`src/rtl/fifo_pkg.sv`:
```
// Purpose: shared Gray/binary helpers and synchronizer limits for the async FIFO.
// Latency: n/a (combinational functions and constants only).
// Backpressure: n/a.
// The conversion functions work on a fixed 32-bit container. Callers zero-extend
// a PTR_W-wide value in and truncate the result back to PTR_W. Zero upper bits do
// not change the XOR prefix, so any PTR_W up to 32 converts exactly.
package fifo_pkg;

  localparam int SYNC_STAGES_MIN = 2;
  localparam int SYNC_STAGES_MAX = 4;
  localparam int CONV_W          = 32;

  // Binary bit i is the XOR of Gray bits MSB..i, built from the top down.
  function automatic logic [CONV_W-1:0] gray2bin(input logic [CONV_W-1:0] gray);
    logic [CONV_W-1:0] bin;
    bin[CONV_W-1] = gray[CONV_W-1];
    for (int i = CONV_W - 2; i >= 0; i--) begin
      bin[i] = bin[i+1] ^ gray[i];
    end
    return bin;
  endfunction

  function automatic logic [CONV_W-1:0] bin2gray(input logic [CONV_W-1:0] bin);
    return bin ^ (bin >> 1);
  endfunction

endpackage

```
`src/rtl/sync_chain.sv`:
```
// Purpose: plain multi-flop synchronizer; usable for Gray buses or single-bit CDC.
// Latency: STAGES i_clk edges from i_d to o_q.
// Backpressure: none; samples every cycle.
// Ports: i_clk/i_rst (async, active-high) destination clock/reset; i_d foreign-domain
//        data; o_q value from the last stage.
// Nothing sits between stages so every flop gets the full period to resolve.
module sync_chain #(
  parameter int WIDTH  = 1,
  parameter int STAGES = 2
) (
  input  logic             i_clk,
  input  logic             i_rst,
  input  logic [WIDTH-1:0] i_d,
  output logic [WIDTH-1:0] o_q
);

  (* ASYNC_REG = "TRUE" *) logic [WIDTH-1:0] r_stage [STAGES];

  always_ff @(posedge i_clk or posedge i_rst) begin
    if (i_rst) begin
      for (int k = 0; k < STAGES; k++) begin
        r_stage[k] <= '0;
      end
    end else begin
      r_stage[0] <= i_d;
      for (int k = 1; k < STAGES; k++) begin
        r_stage[k] <= r_stage[k-1];
      end
    end
  end

  assign o_q = r_stage[STAGES-1];

endmodule

```
`src/rtl/sync_gray_ptr.sv`:
```
// Purpose: bring a foreign-domain Gray FIFO pointer into i_clk. Publish it as Gray and
//          as binary, with the per-cycle advance, and flag impossible jumps.
// Latency: Gray out after SYNC_STAGES edges; binary/advance after SYNC_STAGES+1 edges.
// Backpressure: none; outputs update every cycle.
// Ports: i_clk, i_rst (async, active-high); i_ptrGray foreign Gray pointer;
//        i_errClr clears the sticky error; o_syncPtrGray, o_syncPtrBin, o_advance,
//        o_ptrChanged (advance nonzero), o_overrunErr (sticky, advance > depth).
module sync_gray_ptr
  import fifo_pkg::*;
#(
  parameter int ADDR_W      = 4,
  parameter int SYNC_STAGES = 2
) (
  input  logic              i_clk,
  input  logic              i_rst,
  input  logic [ADDR_W:0]   i_ptrGray,
  input  logic              i_errClr,
  output logic [ADDR_W:0]   o_syncPtrGray,
  output logic [ADDR_W:0]   o_syncPtrBin,
  output logic [ADDR_W:0]   o_advance,
  output logic              o_ptrChanged,
  output logic              o_overrunErr
);

  localparam int PTR_W = ADDR_W + 1;
  localparam logic [PTR_W-1:0] DEPTH = PTR_W'(1) << ADDR_W;

  if (SYNC_STAGES < SYNC_STAGES_MIN || SYNC_STAGES > SYNC_STAGES_MAX) begin : g_bad_stages
    $error("sync_gray_ptr: SYNC_STAGES must be within 2..4");
  end

  logic [PTR_W-1:0] w_syncGray;
  logic [PTR_W-1:0] w_gb;
  logic [PTR_W-1:0] w_adv;
  logic             w_overrun;

  logic [PTR_W-1:0] r_bin;
  logic [PTR_W-1:0] r_adv;
  logic             r_changed;
  logic             r_err;

  sync_chain #(
    .WIDTH  (PTR_W),
    .STAGES (SYNC_STAGES)
  ) u_sync (
    .i_clk (i_clk),
    .i_rst (i_rst),
    .i_d   (i_ptrGray),
    .o_q   (w_syncGray)
  );

  assign w_gb = PTR_W'(gray2bin(CONV_W'(w_syncGray)));
  // Modular subtraction: the wrap from max to 0 shows up as a step of 1.
  assign w_adv     = w_gb - r_bin;
  // A real pointer cannot move more than a full FIFO between samples.
  assign w_overrun = (w_adv > DEPTH);

  always_ff @(posedge i_clk or posedge i_rst) begin
    if (i_rst) begin
      r_bin     <= '0;
      r_adv     <= '0;
      r_changed <= 1'b0;
      r_err     <= 1'b0;
    end else begin
      r_bin     <= w_gb;
      r_adv     <= w_adv;
      r_changed <= (w_adv != '0);
      // A set on the same edge as a clear wins, so no overrun is lost.
      if (w_overrun) begin
        r_err <= 1'b1;
      end else if (i_errClr) begin
        r_err <= 1'b0;
      end
    end
  end

  assign o_syncPtrGray = w_syncGray;
  assign o_syncPtrBin  = r_bin;
  assign o_advance     = r_adv;
  assign o_ptrChanged  = r_changed;
  assign o_overrunErr  = r_err;

endmodule

```
`config.mk`:
```
export PLATFORM = asap7
export DESIGN_NAME = sync_gray_ptr
export DESIGN_NICKNAME = d
export VERILOG_FILES = /design/src/rtl/fifo_pkg.sv /design/src/rtl/sync_chain.sv /design/src/rtl/sync_gray_ptr.sv
export SDC_FILE = /design/constraint.sdc
export NUM_CORES = 1
export LEC_CHECK = 0
export ABC_AREA = 1
export BUFFER_PORTS_ARGS = -buffer_cell BUFx4_ASAP7_75t_R
export CAP_MARGIN = 10
export CORE_ASPECT_RATIO = 2
export CORE_MARGIN = 1.2
export CORE_UTILIZATION = 50
export CORNER = TC
export CTS_CLUSTER_DIAMETER = 25
export DETAILED_ROUTE_END_ITERATION = 8
export PLACE_DENSITY = 0.77
export SETUP_SLACK_MARGIN = 15.0
export SLEW_MARGIN = 10
export SYNTH_ARGS = -nofsm -noshare
export SYNTH_HDL_FRONTEND = slang
export SYNTH_HIERARCHICAL = 1
export SYNTH_MINIMUM_KEEP_SIZE = 0
export SYNTH_SLANG_ARGS = --single-unit
```
`constraint.sdc`:
```
# times in ps, capacitances in fF
create_clock -name i_clk -period 345 [get_ports i_clk]
set_input_delay 17.25 -clock i_clk [delete_from_list [all_inputs] [get_ports i_clk]]
set_output_delay 17.25 -clock i_clk [all_outputs]
set_load 2 [all_outputs]
```
==> out/results.txt, run 1 <==
For the worst path setup slack after routing, the log shows -21.5 ps. The worst path in the final design needs a cycle of 367 ps, including I/O delays and setup. Headroom to the max-slew limit came out at 69.1%. Counting stages on the worst path, the most repeated cell is AOI21x1. For the weighted congestion at the end of routability-driven global placement, the log shows 0.472. The run gives 1179 as the total via count in the routed design.

The number of placed instances, taps included, is 237. The sequential cell area came out at 8.34 µm². The placed wire-length estimate after detailed placement came out at 261 µm. The count of different cell masters after synthesis was 19; the sum of routed wire length over all layers was 310 µm. Together, buffers and inverters on the worst path number 2. Gates resized during post-CTS repair numbered 0. The die covers 71.6 µm². The portion of the post-synthesis area used by sequential elements came out at 47.0%. On the critical path the largest part of the delay comes from compound AO/OA/AOI/OAI gates. The worst hold path passes through 3 cells. For this run the aggregate overflow at the end of global routing stands at 0. In this run, CTS created clock tree buffers numbering 3. Setup repair after global routing could not meet its margin everywhere. The run gives 379 ps as the worst path required time. At the worst endpoint, the arrival time is 401 ps. Final antenna-violating net count: 0. TritonCTS built the clock tree.

The repair_antennas step left the layout with diodes totalling 0. The mean post-synth cell area is 0.143 µm². The run gives 1 as the H-tree depth.

The count of nets after finishing was 208. After detailed routing, the number of vias per cell comes to 4.57. For this design the top-level I/O count stands at 25. The run gives 47 ps as the clock latency at the later pin of the worst-skew pair. The fraction of layout cells with a size suffix above 1 was 46.0%.

Top metal layer carrying routed signals: M5. The area growth from synthesis to layout is 43.0%. The total of flip-flops plus latches after synthesis was 22; the average routed wire per standard cell was 1.20 µm. Synthesis produced 124 cells.

For the starting DRC count in detailed routing, the log shows 6. After detailed routing, the M3 layer carries 207 µm of wire. For the number of fillers in the final layout, the log shows 169. The checks that failed: negative setup slack. The min-delay analysis places its worst path in the category in2reg. Across every metal layer, demand over resource in global routing totals 5.88%. From left edge to right edge, the die measures 6.61 µm. The tools report the M2 layer wirelength in the final routing as 75 µm.

The total area inside the core boundary comes to 33.7 µm². The worst setup path is launched from a register. The final count of hold timing violations is 0, and the count of input and output buffers is 24. The slowest cell on the critical path was DFFASRHQNx1.

The reg-to-reg setup timing slack was -22 ps. Cells fill 75.4% of the core in the end. After layout, the worst path uses 106% of the clock period.

The total cell area at the placement stage is 23.7 µm². The kind of critical path is reg2reg. In the detailed route, the total length drawn on M4 is 15 µm. Entering global routing, the biggest net connects 13 pins. In this run the vertical extent of the chip is 10.8 µm. The multi-input combinational cells in the finished layout cover a total of 6.88 µm².

The path depth of the worst reg2reg path came out at 13. The run gives 524 µm as the global-route wire length before repair. The maximum fanout along the worst path is 4, and the leakage power is 0.0173 µW. The worst-case IR drop observed on VDD is 2.80 mV. Across the run, the number of max-cap violations was 0. The master cell of the clock root buffer is BUFx2.

The summed area of non-filler cells in the final layout was 25.4 µm². The number of global-route vias before repair is 1283, and the number of cells on the critical path is 13. The largest clock skew in the final design was 3.80 ps. The max-slew violation total from the final report was 0. The signal on the critical path passes through INVx3 -> XOR2x2 -> NAND2x2 -> AOI21x1 -> OAI21x1 -> AOI21x1 -> FAx1 -> INVx1 -> XOR2x2 -> AOI21x1 -> NAND2x1 -> AOI21x1 -> OAI21x1. The number of standard-cell rows in the floorplan was 30. The flow ran to the end, but the final reports show violations. The maximum clock rate was 2.73 GHz. STA classifies the critical path endpoint as a register. The finished layout holds 258 standard cells, fillers aside. The iteration count of the initial detailed-routing pass came out at 2.

For this design the ratio of total power to cell area is 8500 mW/mm². Counting every sink on the clock net gives 22. The longest clock path from root to sink contains 2 buffers. The worst setup timing slack at the placement stage came out at -22.3 ps. After clock tree synthesis, the clock-pin slew on the worst setup and hold paths is 36 ps.

The total of endpoints with negative setup slack in the final report was 3. The synthesized netlist occupies a cell area of 17.8 µm². At the pin with the least slew margin, the transition time is 99.0 ps. The initial utilization of the core area, before any placement, comes to 52.7%.

The tools report the count of warnings emitted by yosys as 33. The longest individual stage delay on the worst path was 72 ps. For this run, design rule violations remaining after detail routing come to 0.
cells in the final DEF (no fill, tap or decap):
| cell | n |
|---|---|
| BUFx6f | 1 |
| DFFASRHQNx1 | 22 |
| BUFx3 | 19 |
| NOR2x1 | 7 |
| OAI21x1 | 15 |
| BUFx2 | 16 |
| TIEHIx1 | 22 |
| AOI21x1 | 10 |
| BUFx4 | 24 |
| INVx2 | 1 |
| XNOR2x2 | 2 |
| NAND3x1 | 1 |
| NAND2x1 | 6 |
| FAx1 | 1 |
| AND2x2 | 2 |
| INVx3 | 11 |
| OA21x2 | 2 |
| NAND2x2 | 6 |
| OR2x2 | 1 |
| BUFx8 | 1 |
| XOR2x2 | 5 |
| INVx1 | 23 |
cell usage after synthesis, drive strengths merged:
master / n / area (µm²)
INV: 35 / 1.87
OAI21: 15 / 1.75
XNOR2: 2 / 0.321
OR2: 1 / 0.0875
XOR2: 5 / 0.802
AOI21: 10 / 1.17
DFFASRHQN: 22 / 8.34
NOR2: 7 / 0.612
NAND2: 12 / 1.40
AND2: 2 / 0.175
NAND3: 1 / 0.160
FA: 1 / 0.204
OA21: 2 / 0.204
TIEHI: 2 / 0.0875
BUF: 7 / 0.583
registers in the layout (all words and copies together) (netlist names):
signal	count
o_advance	5
o_syncPtrBin	5
u_sync/o_q	5
u_sync/r_stage	5
o_overrunErr	1
o_ptrChanged	1
report_power, final:
part           switching [µW]  internal (µW)  leakage (µW)
sequential               5.85           77.2       0.00399
combinational            46.5           45.8        0.0129
clock                    21.9           18.7      0.000443
total                    74.2            142        0.0173
worst register-to-register path, stage by stage (launching register included):
cell and delay, ps:
DFFASRHQNx1 72, INVx3 17, XOR2x2 38, NAND2x2 22, AOI21x1 18, OAI21x1 21, AOI21x1 18, FAx1 27
INVx1 21, XOR2x2 40, AOI21x1 11, NAND2x1 19, AOI21x1 15, OAI21x1 14
what timing repair did:
item | CTS | global route
setup endpoints to repair | 3 | 3
setup buffers | 2 | 2
hold buffers | 13 | 0
pin swaps | 2 | 2
hold endpoints to repair | 28 | 0
area by class of cell:
class                           instances  share of cell area (%)
Inverter                               35                    7.35
Sequential cell                        22                    32.8
Timing Repair Buffer                   57                    20.5
Multi-Input combinational cell         58                    27.1
Clock buffer                            4                    1.55
Tap cell                               60                    6.89
Tie cell                               22                    3.79
cell families (layout without fill, tap and decap cells):
| group | Yosys count | after routing | synth area share (%) |
|---|---|---|---|
| flops | 22 | 22 | 47.0 |
| xor+xnor | 7 | 7 | 6.32 |
| buf+inv | 42 | 96 | 13.8 |
| fa+ha+maj | 1 | 1 | 1.15 |
| other cells | 2 | 22 | 0.493 |
| simple gates | 23 | 23 | 13.7 |
| compound gates | 27 | 27 | 17.6 |
per-layer routing:
metal | vias up | track usage, %
M4 | 19 | 1.85
M1 | 479 | -
M3 | 45 | 16.4
M2 | 636 | 7.56
M5 | 0 | 1.85
M6 | 0 | 0
M7 | - | 0
path summary, 6_finish.rpt:
| kind | startpoint | to |
|---|---|---|
| max in group asynchronous | i_rst | o_advance[0] |
| worst max register to register | u_sync/o_q[4] | o_overrunErr |
| worst max-delay path | u_sync/o_q[4] | o_overrunErr |
| min in group asynchronous | i_rst | u_sync/r_stage[8] |
| worst min register to register | u_sync/r_stage[7] | u_sync/o_q[2] |
| worst min-delay path | i_ptrGray[4] | u_sync/r_stage[9] |
stage by stage:
stage | power (µW) | TNS, ps | hold slack, ps
global placement | 172 | -28.9 | 29.8
finish | 216 | -53.1 | 5.02
floorplan | 144 | -140 | 3.01
detailed placement | 174 | -51.8 | 29.8
CTS | 216 | -54.5 | 5.07
global route | 224 | -90.9 | 2.85
No activity file was read; power rests on OpenSTA's default activity.
==> inputs of run 2 (changes only) <==
- BUFFER_PORTS_ARGS: -buffer_cell BUFx4_ASAP7_75t_R -> unset
- CORE_UTILIZATION: 50 -> 51
- DONT_BUFFER_PORTS: unset -> 1
- PLACE_DENSITY: 0.77 -> 0.71
==> run 2 against run 1 <==
The run still ends with negative setup slack unresolved. Clock power decreased by 17%. Highest routed layer unchanged. Critical path type unchanged. Power fell by 10%. Critical endpoint unchanged. Critical path depth is the same. Worst setup slack better by 2.8 ps.
==> out/results.txt, run 2 (synthesis results as in run 1) <==
The critical path in this run is classified as reg2reg. The tools report the count of nets after finishing as 201. In this run the worst path has a maximum fanout of 5.

In this run the tool buffered the top-level ports with 0 buffer cells. For the highest ir drop seen on vdd, the log shows 3.04 mV. In the layout the commonest cells are BUFx2 (29), BUFx3 (24), INVx1 (23). Global routing used 5.81% of the available tracks across all layers. Number of standard-cell rows in the floorplan: 30. The total of endpoints with negative setup slack in the final report is 3, and the overall overflow remaining after global route is 0. The worst path setup slack after routing is -18.7 ps. The leakage power was 0.0154 µW; the core utilization of the finished layout was 72.5%. STA classifies the critical path startpoint as a register. After detailed routing, no signal wire sits above M5.

The logs give 1233 for the number of global-route vias before repair and 250 µm for the placed wire-length estimate after detailed placement. Dividing total power by cell area gives a power density of 8030 mW/mm². Count of pins on the block boundary: 25. Dividing the detail-routed via count by the number of cells gives 4.61.

Detailed routing placed a total of 186 µm of wire on M3. The library cell used most frequently in the layout, excluding fill and tap cells, is BUFx2. The logs give 70.6 µm² for the area of the die and 0 for the final count of hold timing violations. For this run, design rule violations remaining after detail routing come to 0. For this block, the initial DRC count from the detailed router was 2.

Gates resized during post-CTS repair numbered 0. Chip width: 6.57 µm. The tools report the total via count in the routed design as 1157. The total CTS buffers came out at 3.

For the switching component of the power, the log shows 73.6 µW. TritonCTS built the clock tree. The die is 10.7 µm tall. The number of max-capacitance violations reported was 0. The worst setup path is captured at a register. The master cell of the clock root buffer was BUFx2.

The run finished, with violations left. Static timing analysis puts the maximum clock frequency at 2.75 GHz. Data arrives at the worst endpoint at 399 ps.

The final antenna-violating net count was 0; the clock power share was 17.4%. For the largest clock skew in the final design, the log shows 5.07 ps. The first global-routing pass estimated 518 µm of wire. At the later pin of the worst-skew pair, clock insertion delay measures 48 ps. The effective utilization at floorplan is 53.4%, and the final setup TNS is -39.9 ps. The core region is 33.2 µm². Final hold analysis gives a worst-case slack of 2.26 ps. The path class of the tightest hold or removal check is in2async.

Total power for the finished layout comes to 193 µW. The run gives 42.9% as the sequential share of power. After detailed routing, the wire length on M2 is 74 µm. The worst path in the final design needs a cycle of 364 ps, including I/O delays and setup. Clock-pin slew was measured on the worst setup and hold paths at 40 ps. For this design, the sink count on the clock tree is 22. Dividing the detail-routed wire length by the instance count gives 1.20 µm. The headroom to the max-slew limit came out at 69.7%. The synthesis-to-finish area growth was 35.6%; the internal power component was 120 µW. The final period utilization works out to 105%. The tools report the iteration count of the initial detailed-routing pass as 2.

The fraction of layout cells with a size suffix above 1 was 44.0%. The weighted congestion at the end of routability-driven global placement was 0.468; the sum of routed wire length over all layers was 300 µm. The tools report the max-slew violation total from the final report as 0.

The slew of the pin with the lowest slew margin is 96.9 ps. The share of total power consumed by net switching came out at 38.0%. The repair_antennas step left the layout with diodes totalling 0. For the pin count of the biggest net entering global routing, the log shows 14. Per report_power, the combinational group accounts for 39.7% of the total. The checks that failed: negative setup slack.

Setup repair after global routing could not meet its margin everywhere. H-tree depth: 1. Counting along the longest clock path gives a buffer depth of 2.

The tools report the worst path required time as 380 ps. For the total length of routed M4 wires, the log shows 21 µm.
-- run 2: worst paths after layout --
check / end / from / depth (start not counted) / slack, ps
worst max-delay path: o_overrunErr / u_sync/o_q[3] / 13 / -19
worst max register to register: o_overrunErr / u_sync/o_q[3] / 13 / -19
min in group i_clk: u_sync/r_stage[9] / i_ptrGray[4] / 4 / 12
worst min-delay path: u_sync/r_stage[9] / i_rst / 4 / 2
worst min register to register: u_sync/o_q[4] / u_sync/r_stage[9] / 1 / 51
max in group asynchronous: o_advance[0] / i_rst / 3 / 313
-- run 2: worst max-delay path: stages (launching register included) --
cell         delay [ps]
DFFASRHQNx1          71
INVx3                17
XOR2x2               38
NAND2x2              19
AOI21x1              18
OAI21x1              22
AOI21x1              18
FAx1                 26
INVx1                20
XOR2x2               39
AOI21x1              10
NAND2x1              19
AOI21x1              15
OAI21x1              15
-- run 2: cell type report --
class / count / area (µm²)
clock buffers: 3 / 0.219
clock inverters: 1 / 0.0729
fillers: 166 / 9.16
inverters: 35 / 1.87
multi-input cells: 58 / 6.88
flip-flops and latches: 22 / 8.34
well taps: 60 / 1.75
tie cells: 22 / 0.962
repair buffers: 50 / 3.99
-- run 2: layer usage --
metal | track usage, % | vias to the layer above
M1 | - | 465
M2 | 8.05 | 630
M3 | 15.2 | 43
M4 | 1.81 | 19
M5 | 2.41 | 0
M6 | 0 | 0
M7 | 0 | -
-- run 2: through the flow --
stage          worst slack (ps)  cell area [µm²]  cells
2_1_floorplan             -51.6             18.7    144
6_report                  -18.7             24.1    251
3_5_place_dp              -17.7             21.6    218
3_3_place_gp              -11.5             21.6    218
4_1_cts                   -18.3             23.9    249
5_1_grt                   -35.3             24.1    251
-- run 2: power groups by stage --
stage / Sequential, µW / Clock [µW] / Combinational, µW
floorplan: 84.5 / 0 / 59.6
global placement: 85.1 / 0 / 69.4
detailed placement: 85.4 / 0 / 70.4
CTS: 83.2 / 33.4 / 76.4
global route: 84.0 / 35.4 / 81.3
finish: 83.0 / 33.6 / 76.8
-- run 2: repair_timing --
| item | CTS | global route |
|---|---|---|
| setup endpoints to repair | 3 | 3 |
| pin swaps | 1 | 0 |
| hold buffers | 26 | 0 |
| setup buffers | 1 | 2 |
| hold endpoints to repair | 28 | 0 |
==> inputs of run 3 (changes only) <==
- SETUP_SLACK_MARGIN: 15.0 -> 10.0
- SKIP_CTS_REPAIR_TIMING: unset -> 1
==> run 3 against run 2 <==
The flow still finishes with violations (negative setup slack). Cell count up 0.40%. Maximum frequency down 0.61%. Combinational power up 0.8%.
==> out/results.txt, run 3 (synthesis results as in run 1) <==
The tools report the worst endpoint data arrival time as 401 ps. The logs give 42.8% for the sequential share of power and 252 for the final non-filler cell total. STA classifies the critical path endpoint as a register. Counting the buffers created by CTS gives 3.

The share of total power consumed by net switching is 38.0%. For this run, the share of the core covered by cells in the final layout is 72.9%. Number of standard-cell rows in the floorplan: 30. The HPWL after detailed placement is 250 µm. The tools report the master cell of the clock root buffer as BUFx2. Entering global routing, the biggest net connects 14 pins. For this block, the routed nets add up to 303 µm of wire. TritonCTS built the clock tree.

The average routed wire per standard cell is 1.20 µm, and the largest clock skew in the final design is 4.98 ps. In this run the remaining antenna-violating nets after routing total 0. The run gives 0 as the max-slew violation total from the final report. The run gives 0 as the final count of hold timing violations.

The tools report the end of the worst register-to-register path as o_overrunErr. The logs give 2 for the iteration count of the initial detailed-routing pass and 1113 for the total via count in the routed design. Hold timing on the final database bottoms out at a slack of 2.58 ps. Clock latency on the worst-skew pair, taken at its later pin, is 48 ps. The run gives 1103 as the number of global-route vias before repair. Compared with the post-synthesis result, the final layout area differs by 36.5%.

Kind of critical path: reg2reg. The clock slew seen by the registers of the worst setup and hold paths was 40 ps; the worst path setup slack after routing was -21.0 ps. The repair_antennas step left the layout with diodes totalling 0. The maximum clock rate came out at 2.73 GHz.

The startpoint identified for the worst register-to-register timing path is u_sync/o_q[3]. The first global-routing pass estimated 461 µm of wire. The maximum fanout along the worst path came out at 5. Number of instances in the placed design: 218. Global routing used 5.18% of the available tracks across all layers. STA classifies the critical path startpoint as a register.

The floorplan step defined a die boundary enclosing 70.6 µm². OpenSTA, run right after detailed placement, puts the worst setup slack at -17.7 ps. The count of nets after finishing is 202. Leaving out fill and tap cells, the most frequent cell in the layout is BUFx2.

The fraction of layout cells with a size suffix above 1 is 44.3%. The H-tree depth came out at 1. The final routed DRC violation total was 0. Setup violations remaining at the end of the flow were counted as 3. In this run the power density over the cells is 8010 mW/mm².

The floorplan step set the die height to 10.7 µm. The worst path needs 366 ps of the cycle, external delays included. In this run the count of I/O pins placed on the die edge is 25. For this configuration, the core starts out at a cell density of 53.4%.

Using the TritonRoute via totals, the vias-per-cell ratio works out to 4.42. Starting DRC count in detailed routing: 1. Internal power comes to 120 µW.

Overall overflow remaining after global route: 0. The tools report the TritonCTS sink count as 22. The path depth of the worst reg2reg path was 13; the leakage power was 0.0157 µW. Across the run, the number of max-cap violations was 0.

The final period utilization works out to 106%. The total core area was 33.2 µm²; the worst path required time was 380 ps. The count of input and output buffers works out to 0. The clock power share came out at 17.3%. Setup slack on the worst reg-to-reg path comes out at -21 ps. Across the VDD grid, the largest voltage drop is 3.03 mV. After filler insertion, the fill cell instance count of the layout stands at 167. At the pin with the least slew margin, the transition time is 96.5 ps.

In this run the tightest slew margin relative to its limit is 69.9%. Summed over all nets, the switching power comes to 73.7 µW. The portion of total power attributed to combinational logic came out at 39.9%. Setup repair after global routing could not meet its margin everywhere. The top cell types in the final layout, fill and taps aside, are BUFx2 (29), BUFx3 (24), INVx1 (23). No sink is reached through more buffers than the 2 on the longest clock path. The checks that failed: negative setup slack. The flow ran to the end, but the final reports show violations.

The weighted congestion at the end of routability-driven global placement is 0.468. The path class of the tightest hold or removal check is in2async. The chip width was 6.57 µm.
==> run 3: routing by layer <==
| layer | GRT usage (%) | wire, µm | share of wire, % | vias up |
|---|---|---|---|---|
| M4 | 1.88 | 22 | 7.3 | 21 |
| M7 | 0 | 0 | 0 | - |
| M2 | 6.90 | 73 | 24 | 578 |
| M3 | 13.5 | 189 | 62 | 47 |
| M1 | - | - | - | 467 |
| M6 | 0 | 0 | 0 | 0 |
| M5 | 2.23 | 17 | 5.6 | 0 |
==> run 3: worst max-delay path: stages, from the launching register on <==
cell and delay [ps]:
DFFASRHQNx1 71, INVx3 18, XOR2x2 38, NAND2x2 19, AOI21x1 18, OAI21x1 22, AOI21x1 21, FAx1 28
INVx1 20, XOR2x2 39, AOI21x1 10, NAND2x1 17, AOI21x1 15, OAI21x1 15
==> run 3: worst max-delay path by stage <==
stage / depth (start not counted) / endpoint / startpoint / slack (ps)
after global placement: 13 / o_overrunErr / u_sync/o_q[3] / -12
after CTS: 13 / o_overrunErr / u_sync/o_q[3] / -18
after detailed placement: 13 / o_overrunErr / u_sync/o_q[3] / -18
final: 13 / o_overrunErr / u_sync/o_q[3] / -21
after global routing: 13 / o_overrunErr / u_sync/o_q[4] / -36
after floorplan: 15 / o_overrunErr / u_sync/o_q[4] / -52
==> run 3: cell type report <==
type | instances | area [µm²] | area share [%]
clock buffer | 3 | 0.219 | 0.903
clock inverter | 1 | 0.0729 | 0.301
inverter | 35 | 1.87 | 7.70
multi-input combinational | 58 | 6.88 | 28.4
sequential | 22 | 8.34 | 34.4
tap | 60 | 1.75 | 7.22
tie | 22 | 0.962 | 3.97
timing repair buffer | 51 | 4.14 | 17.1
==> run 3: per-stage QoR <==
stage	area [µm²]	setup TNS, ps	power, µW
after CTS	21.9	-41.2	187
after detailed placement	21.6	-34.7	156
after global placement	21.6	-21.5	155
after floorplan	18.7	-140	144
final	24.2	-50.1	194
after global routing	24.2	-92.7	202
==> run 3: power groups by stage <==
stage / sequential [µW] / clock [µW] / combinational, µW
after floorplan: 84.5 / 0 / 59.6
after global placement: 85.1 / 0 / 69.4
after detailed placement: 85.4 / 0 / 70.4
after CTS: 83.2 / 33.4 / 70.5
after global routing: 84.0 / 35.6 / 82.0
final: 83.0 / 33.6 / 77.4
